===== config.mk =====
export PLATFORM = ihp-sg13g2
export DESIGN_NAME = regfile_scoreboard
export DESIGN_NICKNAME = d
export VERILOG_FILES = /design/src/rtl/regfile_scoreboard.sv
export SDC_FILE = /design/constraint.sdc
export NUM_CORES = 2
export LEC_CHECK = 0
export ABC_CLOCK_PERIOD_IN_PS = 2900
export BUFFER_PORTS_ARGS = -buffer_cell sg13g2_buf_4
export CAP_MARGIN = 5
export CORE_ASPECT_RATIO = 1.1
export CORE_UTILIZATION = 45
export CTS_CLUSTER_DIAMETER = 50
export DETAILED_ROUTE_END_ITERATION = 8
export PLACE_DENSITY = 0.66
export SKIP_LAST_GASP = 1
export SYNTH_ARGS = -nofsm -noshare
export SYNTH_HDL_FRONTEND = slang
export SYNTH_SLANG_ARGS = --single-unit

===== constraint.sdc =====
create_clock -name clk -period 2.9 [get_ports clk]
set_input_delay 0.29 -clock clk [delete_from_list [all_inputs] [get_ports clk]]
set_output_delay 0.29 -clock clk [all_outputs]
set_load 0.02 [all_outputs]

===== src/rtl/regfile_scoreboard.sv =====
// Architectural register file with per-register pending-write scoreboard,
// writeback bypass and a registered ID->EX operand stage (RV32I/RV32E).
module regfile_scoreboard #(
  parameter int DATA_WIDTH = 32,
  parameter bit RV32E      = 1'b1,
  parameter int PEND_W     = 2
) (
  input  logic                  clk,
  input  logic                  resetn,
  input  logic                  id_valid,
  output logic                  id_ready,
  input  logic [4:0]            id_rs1,
  input  logic [4:0]            id_rs2,
  input  logic [4:0]            id_rd,
  input  logic                  id_rd_wen,
  input  logic                  id_ecall,
  output logic                  ex_valid,
  input  logic                  ex_ready,
  output logic [DATA_WIDTH-1:0] ex_rdata1,
  output logic [DATA_WIDTH-1:0] ex_rdata2,
  output logic [4:0]            ex_rd,
  output logic                  ex_rd_wen,
  input  logic                  wb_valid,
  input  logic                  wb_wen,
  input  logic [4:0]            wb_waddr,
  input  logic [DATA_WIDTH-1:0] wb_wdata,
  input  logic                  flush
);

  localparam logic [4:0]        ECALL_REG = RV32E ? 5'd15 : 5'd17;
  localparam logic [PEND_W-1:0] PEND_MAX  = '1;

  logic [DATA_WIDTH-1:0] regs     [32];
  logic [PEND_W-1:0]     pend     [32];
  logic [PEND_W-1:0]     pend_nxt [32];

  logic [4:0]            rs2_eff;
  logic                  wb_hit, fire, fl_dec, rd_trk;
  logic                  blk1, blk2, rd_sat;
  logic [DATA_WIDTH-1:0] rdata1, rdata2;
  logic [PEND_W:0]       psum, pdec, psub;

  // x0 and, in RV32E, any index with bit 4 set are outside the register file
  function automatic logic legal(input logic [4:0] idx);
    return (idx != 5'd0) && !(RV32E && idx[4]);
  endfunction

  always_comb begin
    rs2_eff = id_ecall ? ECALL_REG : id_rs2;
    wb_hit  = wb_valid & wb_wen & legal(wb_waddr);
    // a source is free if a writeback this cycle retires its last pending write
    blk1 = legal(id_rs1) && (pend[id_rs1] != '0) &&
           !(wb_hit && (wb_waddr == id_rs1) && (pend[id_rs1] == PEND_W'(1)));
    blk2 = legal(rs2_eff) && (pend[rs2_eff] != '0) &&
           !(wb_hit && (wb_waddr == rs2_eff) && (pend[rs2_eff] == PEND_W'(1)));
    rd_sat   = id_rd_wen && legal(id_rd) && (pend[id_rd] == PEND_MAX);
    id_ready = (~ex_valid | ex_ready) & ~flush & ~blk1 & ~blk2 & ~rd_sat;
    fire     = id_valid & id_ready;
    rd_trk   = fire & id_rd_wen & legal(id_rd);
    fl_dec   = flush & ex_valid & ex_rd_wen & legal(ex_rd);

    rdata1 = '0;
    if (legal(id_rs1))
      rdata1 = (wb_hit && (wb_waddr == id_rs1)) ? wb_wdata : regs[id_rs1];
    rdata2 = '0;
    if (legal(rs2_eff))
      rdata2 = (wb_hit && (wb_waddr == rs2_eff)) ? wb_wdata : regs[rs2_eff];
  end

  // issue increment and writeback/flush decrements combine arithmetically, floor at 0
  always_comb begin
    psum = '0;
    pdec = '0;
    psub = '0;
    for (int unsigned i = 0; i < 32; i++) begin
      psum = {1'b0, pend[i]} + (PEND_W+1)'(rd_trk && (id_rd == i[4:0]));
      pdec = (PEND_W+1)'(wb_hit && (wb_waddr == i[4:0])) +
             (PEND_W+1)'(fl_dec && (ex_rd == i[4:0]));
      psub = psum - pdec;
      pend_nxt[i] = (psum > pdec) ? psub[PEND_W-1:0] : '0;
    end
  end

  always_ff @(posedge clk or negedge resetn) begin
    if (!resetn) begin
      for (int unsigned i = 0; i < 32; i++) begin
        regs[i] <= '0;
        pend[i] <= '0;
      end
    end else begin
      for (int unsigned i = 0; i < 32; i++)
        pend[i] <= pend_nxt[i];
      if (wb_hit)
        regs[wb_waddr] <= wb_wdata;
    end
  end

  always_ff @(posedge clk or negedge resetn) begin
    if (!resetn) begin
      ex_valid  <= 1'b0;
      ex_rdata1 <= '0;
      ex_rdata2 <= '0;
      ex_rd     <= '0;
      ex_rd_wen <= 1'b0;
    end else if (flush) begin
      ex_valid <= 1'b0;
    end else if (fire) begin
      ex_valid  <= 1'b1;
      ex_rdata1 <= rdata1;
      ex_rdata2 <= rdata2;
      ex_rd     <= id_rd;
      ex_rd_wen <= id_rd_wen;
    end else if (ex_ready) begin
      ex_valid <= 1'b0;
    end
  end

endmodule


* Word level (Yosys, flattened, before mapping) *
Cells that the tools add are included.

storage, ports and cells
  register bits after elaboration = 1159
  logic and storage cells = 511
  output and inout port bits = 72

cells by class
  multiplexer cells = 58
  reductions and logical operators = 131
  $lt $le $gt $ge = 37
  add/sub/neg operators = 96
  eq/ne operators = 98
  bitwise gates (word level) = 22

operator list
  operator            count
  $bwmux 1024         1
  $bmux 32 s5         2
  $mux 32             9
  $eq 5x5->1 const B  48
  $demux 32 s5        1
  $eq 5x4->1 const B  24
  $logic_and 1x1->1   112
  $add 2x1->3         32
  $gt 3x2->1          32
  $mux 2              38
  $add 1x1->2         32
  $sub 2x2->2         32
  $eq 5x3->1 const B  12
  $bmux 2 s5          3
  $eq 5x2->1 const B  6
  $reduce_bool 5->1   5
  $ge 6x6->1 const B  4
  $not 5->6           4
  $eq 5x1->1 const B  3
  $logic_not 5->1     3
  $and 1x1->1         12
  $eq 5x5->1          2
  $logic_not 1->1     7
  $lt 6x1->1 const B  1
  other kinds (9)     17

* Logic depth before layout (Yosys ltp) *
  word-level depth = 19
  gate-level depth with buffers = 16
  mapped depth without buffers = 9

* Worst setup path after synthesis *
OpenSTA, ideal clock, no wires.

  path type = input to register
  start = input id_rs1[1]
  end = register ex_rd[1]
  path buffers = 6
  data required time = 2778 ps
  cell stages on the path = 14
  arrival = 1739 ps
  setup slack = 1039 ps
  cell sequence = buf_2 > xor2_1 > nor3_1 > and4_1 > buf_8 > o21ai_1 > a21oi_2 > o21ai_1 > buf_4 > nor3_2 > buf_2 > buf_8 > buf_4 > mux2_1

between the ends
  longest elaborated chain between the ends = 14
  elaborated cells on any way between the ends = 20
  those cells by class = 2 x eq/ne; 3 x mux; 6 x bitwise; 9 x reduce/logical

ends and longest elaborated chain
  element                                    RTL line  source
  start: declaration                         12        input logic [4:0] id_rs1,
  $not 5->6 (implied by the code)            52, 53
  $bmux 2 s5                                 52, 53
  $mux 2 (implied by the code) (2 in a row)  52, 53
  $eq 2x1->1                                 53        !(wb_hit && (wb_waddr == id_rs1) && (pend[id_rs1] == PEND_W'(1)));
  $logic_and 1x1->1                          53
  $logic_not 1->1                            53
  $logic_and 1x1->1 *                        52        blk1 = legal(id_rs1) && (pend[id_rs1] != '0) &&
  $not 1->1 *                                57        id_ready = (~ex_valid | ex_ready) & ~flush & ~blk1 & ~blk2 & ~rd_sat;
  $and 1x1->1 * (3 in a row)                 57
  $and 1x1->1 *                              58        fire = id_valid & id_ready;
  $reduce_and 2->1 (no line) *               -
  end signal: assignment                     111       ex_rd <= id_rd;
  end: declaration                           21        output logic [4:0] ex_rd,

Mark *: on every way between the ends. The rest lies on a longest branch, timed or not. The select of a mux whose other input is x is not followed.
A chain may end at the register's enable or synchronous reset.

* Final worst setup path *
  start = input id_ecall
  end = output id_ready

between the ends
  longest elaborated chain between the ends = 12
  elaborated cells on any way between the ends = 19
  those cells by class = 2 x eq/ne; 4 x mux; 4 x bitwise; 9 x reduce/logical

ends and longest elaborated chain
  element                                    RTL line  source
  start: declaration                         16        input logic id_ecall,
  $mux 5 *                                   49        rs2_eff = id_ecall ? ECALL_REG : id_rs2;
  $not 5->6 (implied by the code)            54, 55
  $bmux 2 s5                                 54, 55
  $mux 2 (implied by the code) (2 in a row)  54, 55
  $eq 2x1->1                                 55        !(wb_hit && (wb_waddr == rs2_eff) && (pend[rs2_eff] == PEND_W'(1)));
  $logic_and 1x1->1                          55
  $logic_not 1->1                            55
  $logic_and 1x1->1 *                        54        blk2 = legal(rs2_eff) && (pend[rs2_eff] != '0) &&
  $not 1->1 *                                57
  $and 1x1->1 * (2 in a row)                 57
  end: declaration                           11        output logic id_ready,

Marks and branches as above.

==> results by group <==
Power and ir drop
  – Pleak: about 4500 nW
  – VDD IR max: slightly below 0.01 V
  – Pwr/cell area: ~360 mW/mm²

Die
  – Chip Height: between 400 and 500 µm
  – Cell Rows: a little over 100
  – Number of tapcells: 0
  – Chip width: a little under 400 µm
  – CORE AREA: ~0.13 mm²
  – Die area: ~0.16 mm²
  – # IOs: 133
  – Initial Util: a little under half

CTS
  – Hold Buf Count CTS: 0
  – Num CTS Buffers: between 100 and 150
  – CTS root buf: buf_16
  – Clock transition at the registers of the reported paths: roughly 0.020 ns
  – Post_cts resized: 0
  – Setup Buffers After CTS: 0
  – Worst skew pair latency: 0.35 ns
  – Clock Sinks: 581
  – Max clock buf depth: 3
  – H-tree depth: 4
  – CTS tree: done

Timing
  – Min Hold Slack: ~0.13 ns
  – Final period util: slightly above 80%
  – Unrepaired setup endpoints after global routing: false
  – Rel. slew slack: between 60 and 70%
  – Final Hold Violating Endpoints: 0
  – Fmax: 0.4249 GHz
  – Final slew viol count: 0
  – Final worst setup slack: 0.5466 ns
  – Worst slew pin tran: ~0.9 ns
  – Worst clock skew: between 0.015 and 0.02 ns
  – Setup TNS: 0 ns
  – Final Critical Period: 2.353 ns
  – Final setup viols: 0
  – Max-fanout violation count: 1

Detailed routing
  – Pre-antenna DRT Iters: 5
  – Initial drt markers: ~1900
  – DRC: 0
  – Vias: 27610
  – Final WL: ~150 mm
  – WL/cell: around 43 µm
  – Vias/cell: approximately 7.8
  – Routed Antenna Nets: 0

Global routing
  – First-pass GRT wire length: around 230 mm
  – Grt ovf: 0
  – Metal4 GRT Util: less than 1%
  – Vias in the first global route: 27760
  – GRT Util Overall: between 10% and 20%
  – Pin count of the biggest net entering global routing: 17
  – Initial antenna violation count: 0
  – GRT Max-Usage Layer: Metal2
  – GR Layer Usage Metal3: 19.72%
  – Grt Metal2 use: between 20 and 30%

Layout
  – Multi-input logic area: roughly 0.029 mm²
  – Area growth syn-to-layout: 15.01%
  – Register area: about 0.028 mm²
  – Fillers: 6998
  – Final core utilization: a little over half
  – Antenna cells: 0
  – Nets: between 3000 and 4000
  – Share of cells above drive strength 1: 10.42%

Worst setup path
  – CP Cell Sequence: buf_4, buf_1, nor2_1, and2_1, a22oi_1, a21oi_1, o21ai_1, a21oi_1, buf_1, buf_1, nor2_1, buf_4
  – Critical path data arrival time: about 2.1 ns
  – Largest stage delay on the critical path: just over 0.3 ns
  – Crit path max-delay cell type: nor2_1
  – WP buf/inv: 5
  – Crit path max fanout: 8
  – Worst reg2reg endpoint: ex_rdata2[19]
  – R2R Path Start: pend[49]
  – Required time of the critical path: around 2.6 ns
  – Crit path max-delay family: buffers and inverters
  – WP depth: 12
  – Critical Path Source Type: input pin
  – Crit path kind: in2out
  – CP Capture Type: output port
  – Cell mode on critical path: buf_1
  – R2r worst-path depth: 10
  – R2r setup slk: between 0.7 and 0.8 ns

Synth
  – Synthesis Warnings: 1
  – Syn Nets: 3156
  – Netlist cell types: 35
  – Post-synthesis register bit count: between 500 and 600
  – Sequential area share after synthesis: between 40% and 50%
  – Cell count after synthesis: around 3100
  – Mapped Area: about 0.061 mm²
  – Syn Area/Cell: around 20 µm²

Status
  – Status: complete, but fails checks
  – Violated checks: fanout limit

Place
  – Placement Setup Slack: 0.3585 ns
  – Dpl hpwl: 117.2 mm
  – Port bufs: between 100 and 150
  – Gpl congestion: about 0.52

Min path
  – Hold Startpoint: wb_wdata[23]
  – Hold worst-path end: regs[855]
  – Worst Hold Depth: 3
  – Hold WC Path Type: in2reg

Job
  – Max-Cap Viols: 0
-- worst max path at each step --
stage	startpoint	endpoint	slack, ns
final	id_ecall	id_ready	0.55
after global routing	pend[49]	id_ready	0.36
after CTS	pend[49]	id_ready	0.53
after detailed placement	id_ecall	ex_rdata2[18]	0.36
after global placement	id_ecall	ex_rdata2[16]	0.41
after floorplan	id_rs1[1]	ex_rd[1]	1.04
-- logic make-up after synthesis --
logic type | after synthesis | synth area share (%)
flops | 581 | 46.81
mux | 764 | 26.64
simple gates | 717 | 10.12
buf+inv | 449 | 5.738
compound gates | 563 | 10.19
xor+xnor | 21 | 0.5013
-- per-stage QoR --
| stage | power [mW] | area, µm² | std cells |
|---|---|---|---|
| final | 25.50 | 69930 | 3559 |
| after global routing | 26.12 | 69930 | 3559 |
| after global placement | 16.15 | 63900 | 3386 |
| after CTS | 25.45 | 69930 | 3559 |
| after detailed placement | 16.25 | 63900 | 3386 |
| after floorplan | 15.01 | 60810 | 3095 |
-- cell usage in the layout, fill, tap and decap left out, types with 14 or more instances in the layout --
cell / netlist / routed
buf_1: 305 / 468
xnor2_1: 14 / 14
a22oi_1: 45 / 45
nor2_1: 147 / 147
mux4_1: 117 / 117
a21oi_1: 73 / 73
buf_16: 0 / 121
mux2_1: 647 / 647
nand2_1: 159 / 159
buf_2: 54 / 54
buf_4: 18 / 140
o21ai_1: 253 / 253
and2_1: 61 / 61
nand2b_1: 124 / 124
nor2b_1: 21 / 21
a221oi_1: 172 / 172
dfrbpq_1: 581 / 581
buf_8: 7 / 23
nand3_1: 57 / 57
inv_1: 62 / 82
a21o_1: 19 / 19
inv_2: 3 / 15
nor3_1: 90 / 90
-- cells in the mapped netlist --
library cell	n	area share [%]
or4_1	2	0.048
mux2_1	647	19
nor2b_1	21	0.31
buf_1	305	3.6
nand4_1	5	0.090
o21ai_1	253	3.8
inv_1	62	0.56
mux4_1	117	7.3
nand2b_1	124	1.9
a221oi_1	172	4.1
xor2_1	7	0.17
buf_8	7	0.27
nor4_1	10	0.18
nor2_2	1	0.018
a21o_1	19	0.40
and4_1	6	0.14
and2_1	61	0.91
nor4_2	4	0.14
or2_1	10	0.15
nand3_1	57	0.85
buf_2	54	0.81
nor3_1	90	1.3
nor2_1	147	1.8
nand2_1	159	1.9
and3_1	5	0.10
xnor2_1	14	0.33
buf_4	18	0.43
a21oi_2	1	0.024
a21oi_1	73	1.1
nand3b_1	8	0.17
dfrbpq_1	581	47
nor3_2	2	0.054
a22oi_1	45	0.80
or3_1	5	0.10
inv_2	3	0.036
-- area by class of cell --
type                    count  area share, %
multi-input cells        2065          41.26
flip-flops and latches    581          40.70
repair buffers            675          8.902
clock buffers             131          8.186
inverters                  65         0.5137
clock inverters            42         0.4359
-- worst reg2reg max path: stages (launching register included) --
cell and delay (ns):
dfrbpq_1 0.26, mux4_1 0.24, o21ai_1 0.05, and2_1 0.11, nor4_1 0.04, nor4_1 0.22, o21ai_1 0.14, nor3_2 0.31
buf_4 0.24, buf_1 0.22, mux2_1 0.21
-- registers in the layout, indices dropped and copies added, names as in the netlist --
register,flops
regs,480
ex_rdata1,32
ex_rdata2,32
pend,30
ex_rd,5
ex_rd_wen,1
ex_valid,1
-- routing by layer --
| layer | wire (µm) | vias to the layer above | part of all wire (%) |
|---|---|---|---|
| Metal1 | - | 12710 | - |
| Metal2 | 74110 | 13530 | 48 |
| Metal3 | 70190 | 1346 | 46 |
| Metal4 | 9349 | 32 | 6.1 |
| Metal5 | 384 | - | 0.25 |
-- power breakdown --
group	internal, mW	switching [mW]
clock	6.37	2.90
sequential	12.5	0.670
combinational	1.66	1.44
total	20.5	5.00
Power figures use the tool's default switching activity.
